File: config.mk
export PLATFORM = asap7
export DESIGN_NAME = control_fsm
export DESIGN_NICKNAME = d
export VERILOG_FILES = /design/src/rtl/control_fsm.sv
export SDC_FILE = /design/constraint.sdc
export NUM_CORES = 1
export LEC_CHECK = 0
export BUFFER_PORTS_ARGS = -buffer_cell BUFx2_ASAP7_75t_R
export CELL_PAD_IN_SITES_DETAIL_PLACEMENT = 1
export CELL_PAD_IN_SITES_GLOBAL_PLACEMENT = 1
export CORE_ASPECT_RATIO = 0.7
export CORE_MARGIN = 2
export CORE_UTILIZATION = 45
export CORNER = TC
export CTS_BUF_LIST = BUFx4_ASAP7_75t_R BUFx8_ASAP7_75t_R BUFx16f_ASAP7_75t_R
export DETAILED_ROUTE_END_ITERATION = 8
export PLACE_DENSITY_LB_ADDON = 0.1
export SLEW_MARGIN = 20
export SYNTH_ARGS = -nofsm -noshare
export SYNTH_HDL_FRONTEND = slang
export SYNTH_SLANG_ARGS = --single-unit
File: constraint.sdc
# times in ps, capacitances in fF
create_clock -name clk -period 370 [get_ports clk]
set_clock_uncertainty 10 [all_clocks]
set_input_delay 18.5 -clock clk [delete_from_list [all_inputs] [get_ports clk]]
set_output_delay 18.5 -clock clk [all_outputs]
set_load 0.5 [all_outputs]
File: src/rtl/control_fsm.sv
// Multi-cycle processor control unit: sequences FETCH/DECODE/EXEC/MEM/WB/IO_WAIT/HALT
// and drives the datapath strobes from the opcode latched during FETCH.
module control_fsm #(
  parameter int OP_W       = 6,
  parameter int ALUOP_W    = 5,
  parameter int IO_TIMEOUT = 255
) (
  input  logic               clk,
  input  logic               rst_n,
  input  logic [OP_W-1:0]    opcode,
  input  logic               branch_flag,
  input  logic               io_ready,
  output logic               pc_write,
  output logic               ir_write,
  output logic               RW,
  output logic               MW,
  output logic               RDst,
  output logic               ASrc,
  output logic               MTG,
  output logic               PSrc,
  output logic               Jmp,
  output logic               Jr,
  output logic               Jal,
  output logic               MO,
  output logic               out,
  output logic [ALUOP_W-1:0] ALUop,
  output logic               io_req,
  output logic               halt,
  output logic               fault,
  output logic [2:0]         state
);

  localparam int CNT_W = $clog2(IO_TIMEOUT + 1);
  localparam int OPX_W = (OP_W > 6) ? OP_W : 6;

  typedef enum logic [2:0] {
    S_FETCH   = 3'd0,
    S_DECODE  = 3'd1,
    S_EXEC    = 3'd2,
    S_MEM     = 3'd3,
    S_WB      = 3'd4,
    S_IO_WAIT = 3'd5,
    S_HALT    = 3'd6
  } state_e;

  typedef enum logic [3:0] {
    C_NOP, C_HLT, C_ILL, C_IN, C_OUT, C_ALU,
    C_LW, C_SW, C_J, C_JR, C_BR, C_JAL
  } class_e;

  typedef struct packed {
    class_e     cls;
    logic [4:0] alu;
    logic       rdst;
    logic       asrc;
  } decode_t;

  state_e            state_q, state_d;
  logic [OP_W-1:0]   opcode_q, opcode_d;
  logic [CNT_W-1:0]  count_q, count_d;
  logic              fault_q, fault_d;

  logic [OPX_W-1:0]  op_x;
  logic              op_hi;
  decode_t           dec;
  logic              hold_alu;

  // Opcode decode from the latched opcode; any bit above bit 5 makes it illegal.
  always_comb begin
    op_x  = OPX_W'(opcode_q);
    op_hi = (op_x >> 6) != '0;
    dec   = '{cls: C_ILL, alu: 5'b00000, rdst: 1'b0, asrc: 1'b0};
    if (!op_hi) begin
      case (op_x[5:0])
        6'h00: dec.cls = C_NOP;
        6'h3F: dec.cls = C_HLT;
        6'h1F: dec.cls = C_IN;
        6'h20: dec.cls = C_OUT;
        6'h02: dec = '{C_ALU, 5'b00000, 1'b1, 1'b0};
        6'h04: dec = '{C_ALU, 5'b00001, 1'b1, 1'b0};
        6'h06: dec = '{C_ALU, 5'b00010, 1'b1, 1'b0};
        6'h07: dec = '{C_ALU, 5'b00011, 1'b1, 1'b0};
        6'h08: dec = '{C_ALU, 5'b01010, 1'b1, 1'b0};
        6'h10: dec = '{C_ALU, 5'b00111, 1'b1, 1'b0};
        6'h11: dec = '{C_ALU, 5'b00101, 1'b1, 1'b0};
        6'h12: dec = '{C_ALU, 5'b00110, 1'b1, 1'b0};
        6'h03: dec = '{C_ALU, 5'b00000, 1'b0, 1'b1};
        6'h05: dec = '{C_ALU, 5'b00001, 1'b0, 1'b1};
        6'h14: dec = '{C_ALU, 5'b00111, 1'b0, 1'b1};
        6'h15: dec = '{C_ALU, 5'b00101, 1'b0, 1'b1};
        6'h16: dec = '{C_ALU, 5'b00110, 1'b0, 1'b1};
        6'h0C: dec = '{C_ALU, 5'b00000, 1'b0, 1'b1};
        6'h09: dec = '{C_ALU, 5'b01001, 1'b0, 1'b0};
        6'h0A: dec = '{C_ALU, 5'b01000, 1'b0, 1'b0};
        6'h13: dec = '{C_ALU, 5'b00100, 1'b0, 1'b0};
        6'h0B: dec = '{C_LW,  5'b00000, 1'b0, 1'b1};
        6'h0D: dec = '{C_SW,  5'b00000, 1'b0, 1'b1};
        6'h0E: dec.cls = C_J;
        6'h0F: dec.cls = C_JR;
        6'h21: dec.cls = C_JAL;
        // Branch pairs: register compare and its compare-with-zero twin share an ALUop.
        6'h17, 6'h1B: dec = '{C_BR, 5'b01111, 1'b0, 1'b0};
        6'h18, 6'h1C: dec = '{C_BR, 5'b01100, 1'b0, 1'b0};
        6'h19, 6'h1D: dec = '{C_BR, 5'b01010, 1'b0, 1'b0};
        6'h1A, 6'h1E: dec = '{C_BR, 5'b01011, 1'b0, 1'b0};
        default: dec.cls = C_ILL;
      endcase
    end
  end

  always_ff @(posedge clk or negedge rst_n) begin
    if (!rst_n) begin
      state_q  <= S_FETCH;
      opcode_q <= '0;
      count_q  <= '0;
      fault_q  <= 1'b0;
    end else begin
      // NOTE: state registers use non-blocking assignment so every flop samples pre-edge values.
      state_q  <= state_d;
      opcode_q <= opcode_d;
      count_q  <= count_d;
      fault_q  <= fault_d;
    end
  end

  always_comb begin
    // NOTE: every output and next-state value gets a default first, so no path infers a latch.
    state_d  = state_q;
    opcode_d = opcode_q;
    count_d  = count_q;
    fault_d  = fault_q;
    pc_write = 1'b0;
    ir_write = 1'b0;
    RW       = 1'b0;
    MW       = 1'b0;
    MTG      = 1'b0;
    PSrc     = 1'b0;
    Jmp      = 1'b0;
    Jr       = 1'b0;
    Jal      = 1'b0;
    MO       = 1'b0;
    out      = 1'b0;
    io_req   = 1'b0;
    halt     = 1'b0;
    hold_alu = 1'b0;

    // Outputs are gated by rst_n so strobes drop the instant reset asserts.
    if (rst_n) begin
      case (state_q)
        S_FETCH: begin
          ir_write = 1'b1;
          pc_write = 1'b1;
          opcode_d = opcode;
          state_d  = S_DECODE;
        end
        S_DECODE: begin
          count_d = '0;
          case (dec.cls)
            C_NOP:        state_d = S_FETCH;
            C_HLT:        state_d = S_HALT;
            C_IN, C_OUT:  state_d = S_IO_WAIT;
            C_ILL: begin
              state_d = S_HALT;
              fault_d = 1'b1;
            end
            default:      state_d = S_EXEC;
          endcase
        end
        S_EXEC: begin
          hold_alu = 1'b1;
          case (dec.cls)
            C_ALU:       state_d = S_WB;
            C_LW, C_SW:  state_d = S_MEM;
            C_J: begin
              Jmp      = 1'b1;
              pc_write = 1'b1;
              state_d  = S_FETCH;
            end
            C_JR: begin
              Jr       = 1'b1;
              pc_write = 1'b1;
              state_d  = S_FETCH;
            end
            C_BR: begin
              PSrc     = 1'b1;
              pc_write = branch_flag;
              state_d  = S_FETCH;
            end
            C_JAL: begin
              Jal      = 1'b1;
              pc_write = 1'b1;
              state_d  = S_WB;
            end
            default: begin
              state_d = S_HALT;
              fault_d = 1'b1;
            end
          endcase
        end
        S_MEM: begin
          hold_alu = 1'b1;
          case (dec.cls)
            C_SW: begin
              MW      = 1'b1;
              state_d = S_FETCH;
            end
            C_LW: begin
              MTG     = 1'b1;
              state_d = S_WB;
            end
            default: begin
              state_d = S_HALT;
              fault_d = 1'b1;
            end
          endcase
        end
        S_WB: begin
          hold_alu = 1'b1;
          RW       = 1'b1;
          MTG      = (dec.cls == C_LW);
          MO       = (dec.cls == C_IN);
          Jal      = (dec.cls == C_JAL);
          state_d  = S_FETCH;
        end
        S_IO_WAIT: begin
          io_req = 1'b1;
          MO     = (dec.cls == C_IN);
          out    = (dec.cls == C_OUT);
          // A ready in the final allowed cycle still completes the transfer.
          if (io_ready) begin
            state_d = (dec.cls == C_IN) ? S_WB : S_FETCH;
          end else if (count_q == CNT_W'(IO_TIMEOUT - 1)) begin
            state_d = S_HALT;
            fault_d = 1'b1;
          end else begin
            count_d = count_q + CNT_W'(1);
          end
        end
        S_HALT: halt = 1'b1;
        default: begin
          state_d = S_HALT;
          fault_d = 1'b1;
        end
      endcase
    end
  end

  assign ALUop = hold_alu ? ALUOP_W'(dec.alu) : '0;
  assign RDst  = hold_alu & dec.rdst;
  assign ASrc  = hold_alu & dec.asrc;
  assign fault = fault_q;
  assign state = state_q;

endmodule

File: asap7_excerpts/config.mk
# Excerpt of asap7/config.mk
# A value set with ?= is a default, which the design's own settings replace.
export DONT_USE_CELLS          = *x1p*_ASAP7* *xp*_ASAP7*
export DONT_USE_CELLS          += SDF* ICG*
export PLACE_DENSITY ?= 0.60
export MIN_ROUTING_LAYER       ?= M2
export MIN_CLK_ROUTING_LAYER   ?= M4
export MAX_ROUTING_LAYER       ?= M7
File: asap7_excerpts/tech.lef
# Excerpt of asap7/lef/asap7_tech_1x_201209.lef
LAYER M1
  TYPE ROUTING ;
  DIRECTION VERTICAL ;
  PITCH 0.036 ;
  WIDTH 0.018 ;
END M1
LAYER M2
  TYPE ROUTING ;
  DIRECTION HORIZONTAL ;
  WIDTH 0.018 ;
  PITCH 0.045 0.036 ;
END M2
LAYER M3
  TYPE ROUTING ;
  DIRECTION VERTICAL ;
  PITCH 0.036 ;
  WIDTH 0.018 ;
END M3
LAYER M4
  TYPE ROUTING ;
  DIRECTION HORIZONTAL ;
  PITCH 0.048 ;
  WIDTH 0.024 ;
END M4
LAYER M5
  TYPE ROUTING ;
  DIRECTION VERTICAL ;
  PITCH 0.048 ;
  WIDTH 0.024 ;
END M5
LAYER M6
  TYPE ROUTING ;
  DIRECTION HORIZONTAL ;
  PITCH 0.064 ;
  WIDTH 0.032 ;
END M6
LAYER M7
  TYPE ROUTING ;
  DIRECTION VERTICAL ;
  PITCH 0.064 ;
  WIDTH 0.032 ;
  TYPE ROUTING ;
  DIRECTION VERTICAL ;
END M7
# Excerpt of asap7/lef/asap7sc7p5t_28_R_1x_220121a.lef
SITE asap7sc7p5t
  CLASS CORE ;
  SIZE 0.054 BY 0.270 ;
END asap7sc7p5t
File: asap7_excerpts/setRC.tcl
# Excerpt of asap7/setRC.tcl
# Resistance in kohm and capacitance in fF, per um of wire. Final timing uses extracted values instead.
set_layer_rc -layer M2 -resistance 4.62311E-02 -capacitance 1.84542E-01
set_layer_rc -layer M3 -resistance 3.63251E-02 -capacitance 1.53955E-01
set_layer_rc -layer M4 -resistance 2.03083E-02 -capacitance 1.89434E-01
set_layer_rc -layer M5 -resistance 1.93005E-02 -capacitance 1.71593E-01
set_layer_rc -layer M6 -resistance 1.18619E-02 -capacitance 1.76146E-01
set_layer_rc -layer M7 -resistance 1.25311E-02 -capacitance 1.47030E-01
set_wire_rc -signal -resistance 3.23151E-02 -capacitance 1.73323E-01
set_wire_rc -clock -resistance 5.13971E-02 -capacitance 1.44549E-01
File: asap7_excerpts/cells.lib
/* Excerpt of the cell library that the flow read, with its values unchanged. It holds, for a
   selection of cell families, the type with the most total area after synthesis of run 1. Some
   cells of the worst setup path after layout of run 1 are included. Some of that path's arcs have
   their delay table, with only the index points near the path's slews and loads. Where several
   tables fit an arc's edges, the slowest sets its delay; tables that set no delay on this path are
   left out. The other tables are samples, cut to their first index points. All files have the units
   and conditions of the first. Other cells, attributes and tables are omitted. */
/* asap7/lib/NLDM/asap7sc7p5t_AO_RVT_TT_nldm_211120.lib.gz */
library (asap7sc7p5t_AO_RVT_TT_nldm_211120) {
  delay_model : table_lookup;
  capacitive_load_unit (1,ff);
  leakage_power_unit : "1pW";
  time_unit : "1ps";
  voltage_unit : "1V";
  nom_temperature : 25;
  nom_voltage : 0.7;
  operating_conditions (PVT_0P7V_25C) {
    process : 1;
    temperature : 25;
    voltage : 0.7;
  }
  lu_table_template (delay_template_7x7_x1) {
    variable_1 : input_net_transition;
    variable_2 : total_output_net_capacitance;
  }
  power_lut_template (power_template_7x7_x1) {
    variable_1 : input_transition_time;
    variable_2 : total_output_net_capacitance;
  }
  cell (AO21x1_ASAP7_75t_R) {
    area : 0.08748;
    leakage_power () {
      value : 121.333;
    }
    pin (Y) {
      direction : output;
      function : "(A1 * A2) + (B)";
      max_capacitance : 46.08;
      internal_power () {
        related_pin : "B";
        when : "(!A1 * !A2)";
        rise_power (power_template_7x7_x1) {
          index_1 ("5, 10");
          index_2 ("0.72, 1.44");
          values ( \
            "0.101072, 0.105126", \
            "0.096912, 0.100737" \
          );
        }
      }
    }
    pin (A1) {
      direction : input;
      capacitance : 0.556025;
    }
    pin (A2) {
      direction : input;
      capacitance : 0.57002;
    }
    pin (B) {
      direction : input;
      capacitance : 0.570737;
    }
  }
  cell (AO22x1_ASAP7_75t_R) {
    area : 0.13122;
    pin (Y) {
      direction : output;
      function : "(A1 * A2) + (B1 * B2)";
      max_capacitance : 46.08;
      timing () {
        related_pin : "A1";
        timing_sense : positive_unate;
        timing_type : combinational;
        when : "(A2 * !B1 * B2)";
        cell_rise (delay_template_7x7_x1) {
          index_1 ("40, 80");
          index_2 ("0.72, 1.44");
          values ( \
            "28.8589, 32.519", \
            "34.9586, 38.7347" \
          );
        }
      }
    }
    pin (A1) {
      direction : input;
      capacitance : 0.373286;
    }
    pin (A2) {
      direction : input;
      capacitance : 0.408576;
    }
    pin (B1) {
      direction : input;
      capacitance : 0.396932;
    }
    pin (B2) {
      direction : input;
      capacitance : 0.423442;
    }
  }
}
/* asap7/lib/NLDM/asap7sc7p5t_INVBUF_RVT_TT_nldm_220122.lib.gz */
library (asap7sc7p5t_INVBUF_RVT_TT_nldm_211120) {
  lu_table_template (delay_template_7x7_x1) {
    variable_1 : input_net_transition;
    variable_2 : total_output_net_capacitance;
  }
  cell (INVx2_ASAP7_75t_R) {
    area : 0.05832;
    pin (Y) {
      direction : output;
      function : "!A";
      max_capacitance : 92.16;
      timing () {
        related_pin : "A";
        timing_sense : negative_unate;
        timing_type : combinational;
        cell_rise (delay_template_7x7_x1) {
          index_1 ("80, 160, 320");
          index_2 ("2.88, 5.76, 11.52, 23.04");
          values ( \
            "27.2426, 38.1003, 53.869, 77.4781", \
            "36.9854, 52.263, 74.0819, 105.708", \
            "50.5268, 71.2707, 101.886, 145.512" \
          );
        }
      }
    }
    pin (A) {
      direction : input;
      capacitance : 1.19281;
    }
  }
}
/* asap7/lib/NLDM/asap7sc7p5t_SEQ_RVT_TT_nldm_220123.lib */
library (asap7sc7p5t_SEQ_RVT_TT_nldm_220123) {
  lu_table_template (delay_template_7x7) {
    variable_1 : input_net_transition;
    variable_2 : total_output_net_capacitance;
  }
  power_lut_template (passive_power_template_7x1) {
    variable_1 : input_transition_time;
  }
  cell (DFFASRHQNx1_ASAP7_75t_R) {
    area : 0.37908;
    leakage_power () {
      value : 288.555;
    }
    pin (QN) {
      direction : output;
      function : "IQN";
      max_capacitance : 46.08;
      timing () {
        related_pin : "CLK";
        timing_sense : non_unate;
        timing_type : rising_edge;
        cell_fall (delay_template_7x7) {
          index_1 ("20, 40, 80");
          index_2 ("2.88, 5.76, 11.52");
          values ( \
            "72.3062, 85.7377, 107.359", \
            "77.9739, 91.4094, 113.046", \
            "86.1947, 99.6339, 121.274" \
          );
        }
      }
    }
    pin (CLK) {
      direction : input;
      capacitance : 0.462899;
      internal_power () {
        when : "(!D * !RESETN * !SETN * !QN)";
        rise_power (passive_power_template_7x1) {
          index_1 ("5, 10, 20");
          values ( \
            "0.267014, 0.264108, 0.259228" \
          );
        }
      }
    }
    pin (D) {
      direction : input;
      capacitance : 0.561679;
    }
    pin (RESETN) {
      direction : input;
      capacitance : 0.73979;
    }
    pin (SETN) {
      direction : input;
      capacitance : 1.07945;
    }
    ff (IQN,IQNN) {
      clear : "!SETN";
      clocked_on : "CLK";
      next_state : "!D";
      preset : "!RESETN";
    }
  }
}
/* asap7/lib/NLDM/asap7sc7p5t_SIMPLE_RVT_TT_nldm_211120.lib.gz */
library (asap7sc7p5t_SIMPLE_RVT_TT_nldm_211120) {
  lu_table_template (delay_template_7x7_x1) {
    variable_1 : input_net_transition;
    variable_2 : total_output_net_capacitance;
  }
  cell (AND3x1_ASAP7_75t_R) {
    area : 0.08748;
    leakage_power () {
      value : 100.76;
    }
    pin (Y) {
      direction : output;
      function : "(A * B * C)";
      max_capacitance : 46.08;
    }
    pin (A) {
      direction : input;
      capacitance : 0.589755;
    }
    pin (B) {
      direction : input;
      capacitance : 0.553015;
    }
    pin (C) {
      direction : input;
      capacitance : 0.55229;
    }
  }
  cell (AND4x1_ASAP7_75t_R) {
    area : 0.10206;
    pin (Y) {
      direction : output;
      function : "(A * B * C * D)";
      max_capacitance : 46.08;
      timing () {
        related_pin : "B";
        timing_sense : positive_unate;
        timing_type : combinational;
        cell_rise (delay_template_7x7_x1) {
          index_1 ("10, 20");
          index_2 ("0.72, 1.44");
          values ( \
            "29.0644, 33.2194", \
            "31.2459, 35.3909" \
          );
        }
      }
    }
    pin (A) {
      direction : input;
      capacitance : 0.59462;
    }
    pin (B) {
      direction : input;
      capacitance : 0.552521;
    }
    pin (C) {
      direction : input;
      capacitance : 0.549304;
    }
    pin (D) {
      direction : input;
      capacitance : 0.567779;
    }
  }
  cell (NAND2x1_ASAP7_75t_R) {
    area : 0.08748;
    leakage_power () {
      value : 91.2355;
    }
    pin (Y) {
      direction : output;
      function : "(!A) + (!B)";
      max_capacitance : 46.08;
    }
    pin (A) {
      direction : input;
      capacitance : 0.990183;
    }
    pin (B) {
      direction : input;
      capacitance : 0.990331;
    }
  }
  cell (NOR2x1_ASAP7_75t_R) {
    area : 0.08748;
    leakage_power () {
      value : 82.0628;
    }
    pin (Y) {
      direction : output;
      function : "(!A * !B)";
      max_capacitance : 46.08;
    }
    pin (A) {
      direction : input;
      capacitance : 1.00136;
    }
    pin (B) {
      direction : input;
      capacitance : 1.01718;
    }
  }
}
Use of the excerpt's cells after synthesis of run 1
{ "synth_cells_by_type": {"columns": ["cell_type", "count", "area_um2"], "rows": [
  ["DFFASRHQNx1", 18, 6.823],
  ["AO21x1", 23, 2.012],
  ["AND3x1", 20, 1.750],
  ["AND4x1", 17, 1.735],
  ["NAND2x1", 19, 1.662],
  ["NOR2x1", 17, 1.487],
  ["AO22x1", 2, 0.262],
  ["INVx2", 2, 0.117],
  ["other types (26)", 123, 12.262],
  ["total", 241, 28.110]
]} }

Cell delays on the worst setup path of the routed design of run 1
With extracted wires. A load is pins plus wire; the timer also models wire resistance, so a delay can differ from the table's value at that load.
{ "layout_path_start": {"path_type": "register -> output", "launch_clk_at_ps": 51.5} }
{ "layout_path_arcs": {"columns": ["cell_type", "pins", "edges", "wire_delay_in_ps", "input_slew_ps", "fanout", "load_fF", "cell_delay_ps"], "rows": [
  ["DFFASRHQNx1", "CLK to QN", "rise to fall", 0.0, 21.3, 11, 9.13, 98.3],
  ["INVx2", "A to Y", "fall to rise", 0.6, 82.0, 9, 6.54, 40.1],
  ["AO22x1", "A1 to Y", "rise to rise", 1.2, 49.4, 1, 0.63, 29.8],
  ["AO221x1", "A2 to Y", "rise to rise", 0.1, 12.3, 2, 1.93, 33.6],
  ["AO22x1", "A2 to Y", "rise to rise", 0.2, 24.7, 1, 0.67, 27.3],
  ["AND4x1", "B to Y", "rise to rise", 0.1, 13.5, 1, 0.61, 29.2],
  ["BUFx2", "A to Y", "rise to rise", 0.0, 13.6, 1, 0.70, 18.4]
]} }
{ "layout_path_end": {"t_arrival_ps": 330.4, "required_time_ps": 341.5, "slack_ps": 11.1} }

==> impl_metrics.env, run 1 <==
export IMPL_path_class="reg -> out"
export IMPL_hold_ws_ps=9.70
export IMPL_max_cap_viol_count=0
export IMPL_fillCellCount=468
export IMPL_drive_above_1_share_pct=40.1
export IMPL_seq_area_frac_synth_pct=24.3
export IMPL_antenna_cells=0
export IMPL_path_buf_inv=2
export IMPL_regArea_um2=6.82
export IMPL_initial_core_util_pct=48.5
export IMPL_worstReg2RegStart="state[0]"
export IMPL_yosys_register_bits=18
export IMPL_ys_top_cells_by_area="DFFASRHQNx1 24%, AO21x1 7.2%, AND3x1 6.2%, AND4x1 6.2%, NAND2x1 5.9%"
export IMPL_setup_violations=0
export IMPL_slew_violations=0
export IMPL_grt_pass1_wl_mm=1.13
export IMPL_fp_dieArea_um2=143
export IMPL_root_buffer="BUFx4"
export IMPL_synth_xor_area_share_pct=4.56
export IMPL_grt_pass1_vias=2183
export IMPL_drc=0
export IMPL_yosysWarnings=1
export IMPL_htree_levels=1
export IMPL_synth_compound_area_share_pct=24.8
export IMPL_synth_fa_ha_area_share_pct=0.467
export IMPL_die_y_um=10.6
export IMPL_gp_congestion=0.565
export IMPL_wl_um=702
export IMPL_run_status="completed"
export IMPL_syn_inst=241
export IMPL_synth_most_common_cell="AO21x1"
export IMPL_rr_endpoint="count_q[4]"
export IMPL_required_ps=342
export IMPL_endpoint_kind="output pin"
export IMPL_core_area_um2=58.0
export IMPL_power_density_nw_per_um2=17100
export IMPL_yosysTopAreaCellShare_pct=24.3
export IMPL_grt_overflow_total=0
export IMPL_critPathTopFamily="flip-flops"
export IMPL_crit_top_cell="AO22x1"
export IMPL_track_usage_pct=5.97
export IMPL_start_kind="flop"
export IMPL_numCtsBuffers=3
export IMPL_synthArstFlopShare_pct=100
export IMPL_place_port_buffers=32
export IMPL_synthTopCellsByCount="23 x AO21x1, 20 x AND3x1, 19 x NAND2x1"
export IMPL_hp_class="in -> async"
export IMPL_synth_distinct_cells=34
export IMPL_drt_first_pass_iters=3
export IMPL_pin_count=34
export IMPL_ir_drop_mv=6.91
export IMPL_dieWidth_um=13.4
export IMPL_max_slew_margin_rel_pct=57.6
export IMPL_cts_clk_slew_worst_paths_ps=21
export IMPL_finalSetupTns_ps=0
export IMPL_fin_crit_sh_pct=97.0
export IMPL_insertion_delay_ps=51
export IMPL_viasPerCell=7.08
export IMPL_multi_input_area_um2=18.4
export IMPL_ant_nets=0
export IMPL_vias=2442
export IMPL_rsz0062_at_grt="no"
export IMPL_nets=310
export IMPL_postSynthAreaPerCell_um2=0.117
export IMPL_cp_arrival_ps=330
export IMPL_period_minus_slack_ps=359
export IMPL_synthFlopType="DFFASRHQNx1"
export IMPL_crit_start="op_x[0]"
export IMPL_hpwl_um=519
export IMPL_synth_simple_gate_area_share_pct=35.7
export IMPL_path_depth=6
export IMPL_cts_tree="done"
export IMPL_hold_viol=0
export IMPL_cts_sinks=18
export IMPL_wl_per_cell_um=2.03
export IMPL_drtIter0Drc=84
export IMPL_rows=23
export IMPL_endpoint="Jr"
export IMPL_rrSetupSlack_ps=66
export IMPL_synth_largest_area_cell="DFFASRHQNx1"
export IMPL_area_growth_pct=18.7
export IMPL_worst_pin_slew_ps=136
export IMPL_path_max_fanout=11
export IMPL_reg2reg_depth=5
export IMPL_power_leakage_nw=25.6
export IMPL_synth_comb_area_leader="simple AND/OR/NAND/NOR gates"
export IMPL_grt_max_degree=25
export IMPL_critPathSlowestCell="DFFASRHQNx1"
export IMPL_synth_area_um2=28.1
export IMPL_critical_path_max_stage_delay_ps=98
export IMPL_cts_path_max_buffers=2
export IMPL_fmaxAchievable_ghz=2.79
export IMPL_worstPathCellList="INVx2 > AO22x1 > AO221x1 > AO22x1 > AND4x1 > BUFx2"
==> state kept, by name, indices dropped and copies added (netlist names) <==
name and flops:
op_x 6, count_q 8, state 3, fault 1
==> per-stage QoR <==
| stage | setup slack [ps] | instances | total power [mW] | util, % | area, µm² |
|---|---|---|---|---|---|
| 2_1_floorplan | 87.5 | 258 | 0.477 | - | 28.9 |
| 3_3_place_gp | 62.3 | 325 | 0.517 | 54.4 | 31.6 |
| 3_5_place_dp | 56.5 | 325 | 0.518 | 54.4 | 31.6 |
| 4_1_cts | 7.91 | 344 | 0.564 | 57.2 | 33.2 |
| 5_1_grt | 1.18 | 345 | 0.596 | 57.5 | 33.4 |
| 6_report | 11.1 | 345 | 0.570 | 57.5 | 33.4 |
==> cell usage in the layout (no fill, tap or decap), drive strengths merged, types with 4 or more instances in the layout <==
cell	netlist	final
AND2	17	17
AND3	20	20
AND4	17	17
AO21	23	23
AO221	4	4
AO32	5	5
BUF	22	63
DFFASRHQN	18	18
INV	19	19
NAND2	19	19
NOR2	17	17
OA21	14	14
OA211	6	6
OR2	4	4
OR3	5	5
OR4	5	5
TIEHI	1	18
XNOR2	8	8
==> routing by layer <==
metal | share of wire, % | track usage [%] | routed length (µm)
M4 | 10 | 2.30 | 71
M5 | 1.1 | 0.609 | 8
M7 | 0 | 0 | 0
M2 | 44 | 15.4 | 306
M6 | 0 | 0 | 0
M3 | 45 | 10.6 | 315
==> power breakdown <==
group	internal, mW	total [mW]	switching, mW
combinational	0.193	0.405	0.212
sequential	0.0888	0.122	0.0336
clock	0.0237	0.0420	0.0184
total	0.306	0.570	0.264
==> worst min path at each step <==
stage               from         end  slack [ps]  cells past startpoint
6_report           rst_n    state[2]          10                      4
5_1_grt        opcode[5]     op_x[5]           8                      4
4_1_cts        opcode[1]     op_x[1]           8                      4
3_5_place_dp       rst_n    state[1]          10                      1
3_3_place_gp       rst_n    state[2]          10                      1
2_1_floorplan      rst_n  count_q[0]         -13                      0
==> cell families after synthesis <==
family                   Yosys count
XOR/XNOR                           8
flip-flops                        18
AND/OR/NAND/NOR                  109
buffers and inverters             41
other                              2
adder cells (fa/ha/maj)            1
AO/OA/AOI/OAI                     62
==> cell type report <==
| class | count | area share [%] |
|---|---|---|
| Multi-Input combinational cell | 180 | 55.2 |
| Tap cell | 46 | 4.02 |
| Tie cell | 19 | 2.49 |
| Timing Repair Buffer | 59 | 13.7 |
| Clock buffer | 4 | 1.44 |
| Inverter | 19 | 2.67 |
| Sequential cell | 18 | 20.5 |
==> worst min-delay path: stages <==
cell and delay (ps):
BUFx2 13, BUFx2 15, BUFx2 26, BUFx2 27
==> what timing repair did <==
| action | CTS | global route |
|---|---|---|
| endpoints found under the setup margin | 1 | 2 |
| setup buffers | 0 | 1 |
| hold buffers | 15 | 0 |
| hold endpoints to repair | 24 | 0 |
| pin swaps | 0 | 0 |
| resized for setup | 1 | 2 |
No activity file was read; power rests on OpenSTA's default activity.
==> run 2: changes to the inputs <==
CELL_PAD_IN_SITES_DETAIL_PLACEMENT = default   (was 1)
CELL_PAD_IN_SITES_GLOBAL_PLACEMENT = default   (was 1)
CORE_UTILIZATION = 55   (was 45)
PLACE_DENSITY = 0.79   (was default)
PLACE_DENSITY_LB_ADDON = default   (was 0.1)
==> impl_metrics.env, run 2 (synthesized netlist as in run 1, its figures left out) <==
export IMPL_run_status="completed"
export IMPL_wl_m3_um=279
export IMPL_core_area_um2=48.1
export IMPL_cts_tree="done"
export IMPL_finalSetupTns_ps=0
export IMPL_multi_input_area_um2=18.4
export IMPL_gp_congestion=0.623
export IMPL_grt_overflow_total=0
export IMPL_nets=317
export IMPL_setup_violations=0
export IMPL_start_kind="flop"
export IMPL_ant_nets=0
export IMPL_endpoint_kind="output pin"
export IMPL_root_buffer="BUFx4"
export IMPL_required_ps=342
export IMPL_rows=21
export IMPL_drive_above_1_share_pct=41.2
export IMPL_cts_sinks=18
export IMPL_wl_um=641
export IMPL_drc=0
export IMPL_fp_dieArea_um2=125
export IMPL_htree_levels=1
export IMPL_insertion_delay_ps=52
export IMPL_cp_arrival_ps=325
export IMPL_regArea_um2=6.82
export IMPL_grt_pass1_wl_mm=1.03
export IMPL_largest_register_ffs=8
export IMPL_die_y_um=9.98
export IMPL_max_cap_viol_count=0
export IMPL_place_port_buffers=32
export IMPL_hp_class="in -> reg"
export IMPL_top_register="count_q"
export IMPL_grt_pass1_vias=2153
export IMPL_hpwl_um=490
export IMPL_path_class="reg -> out"
export IMPL_vias=2439
export IMPL_power_density_nw_per_um2=17300
export IMPL_fin_crit_sh_pct=95.6
export IMPL_cts_path_max_buffers=2
export IMPL_slew_violations=0
export IMPL_max_slew_margin_rel_pct=60.5
export IMPL_layout_commonest_cell="BUFx2"
export IMPL_wl_m4_um=77
export IMPL_postLayoutCoreUtil_pct=70.5
export IMPL_ir_drop_mv=5.34
export IMPL_path_max_fanout=11
export IMPL_cts_clk_slew_worst_paths_ps=22
export IMPL_wl_per_cell_um=1.84
export IMPL_final_cell_mix="47 x BUFx2, 23 x AO21x1, 20 x AND3x1, 19 x NAND2x1"
export IMPL_dieWidth_um=12.5
export IMPL_worst_pin_slew_ps=126
export IMPL_pin_count=34
export IMPL_power_leakage_nw=26.4
export IMPL_area_growth_pct=20.5
export IMPL_rsz0062_at_grt="no"
export IMPL_drt_first_pass_iters=4
export IMPL_hold_viol=0
export IMPL_antenna_cells=0
export IMPL_viasPerCell=7.01
export IMPL_m2_length_um=274
export IMPL_grt_max_degree=25
export IMPL_numCtsBuffers=3
export IMPL_track_usage_pct=6.05
export IMPL_initial_core_util_pct=58.5
export IMPL_fmaxAchievable_ghz=2.83
export IMPL_fillCellCount=276
export IMPL_drtIter0Drc=70
export IMPL_period_minus_slack_ps=354
==> run 2: worst max-delay path, stage by stage, from the launching register on <==
cell and delay [ps]:
DFFASRHQNx1 86, BUFx3 41, OA211x2 42, AO221x1 37, AOI22x1 17, AND4x1 31, BUFx2 18
==> run 2: timing repair <==
| action | 4_1_cts | 5_1_grt |
|---|---|---|
| setup buffers | 0 | 5 |
| hold buffers | 15 | 0 |
| setup endpoints to repair | 0 | 2 |
| resized for setup | 0 | 1 |
| hold endpoints to repair | 23 | 0 |
==> run 2: layer usage <==
metal  part of all wire (%)  vias up  global-route usage [%]
M7                        0        -                       0
M2                       43     1265                    16.3
M6                        0        0                       0
M3                       44      193                    10.3
M5                      1.4        0                    1.02
M4                       12       13                    1.67
M1                        -      968                       -
==> run 2: final timing paths <==
path	cells past startpoint	from	to	slack [ps]
max	6	op_x[3]	Jmp	16
min	4	opcode[3]	op_x[3]	8
max reg2reg	6	op_x[2]	state[1]	61
min reg2reg	2	fault	fault	55
max in group asynchronous	4	rst_n	op_x[2]	298
min in group asynchronous	4	rst_n	state[2]	10
==> run 2: power by group <==
| part | switching (mW) | total, mW | internal [mW] | leakage (nW) |
|---|---|---|---|---|
| registers | 0.0339 | 0.123 | 0.0888 | 3.03 |
| clock network | 0.0187 | 0.0424 | 0.0237 | 0.597 |
| logic | 0.213 | 0.421 | 0.208 | 22.8 |
==> run 2: layout make-up <==
| cell class | instances | area share [%] |
|---|---|---|
| clock buffers | 4 | 1.42 |
| inverters | 19 | 2.58 |
| multi-input cells | 180 | 54.4 |
| flip-flops and latches | 18 | 20.1 |
| well taps | 42 | 3.62 |
| tie cells | 19 | 2.45 |
| repair buffers | 66 | 15.4 |
==> run 2: per-stage QoR <==
stage	total power, mW	setup WS (ps)	cell area (µm²)	std cells	hold WS (ps)
3_3_place_gp	0.522	63.2	31.8	324	11.1
6_report	0.586	16.2	33.9	348	8.39
4_1_cts	0.569	2.14	33.4	343	7.67
5_1_grt	0.609	7.87	33.9	348	8.86
2_1_floorplan	0.477	87.5	28.9	258	-12.7
3_5_place_dp	0.524	62.6	31.8	324	11.2
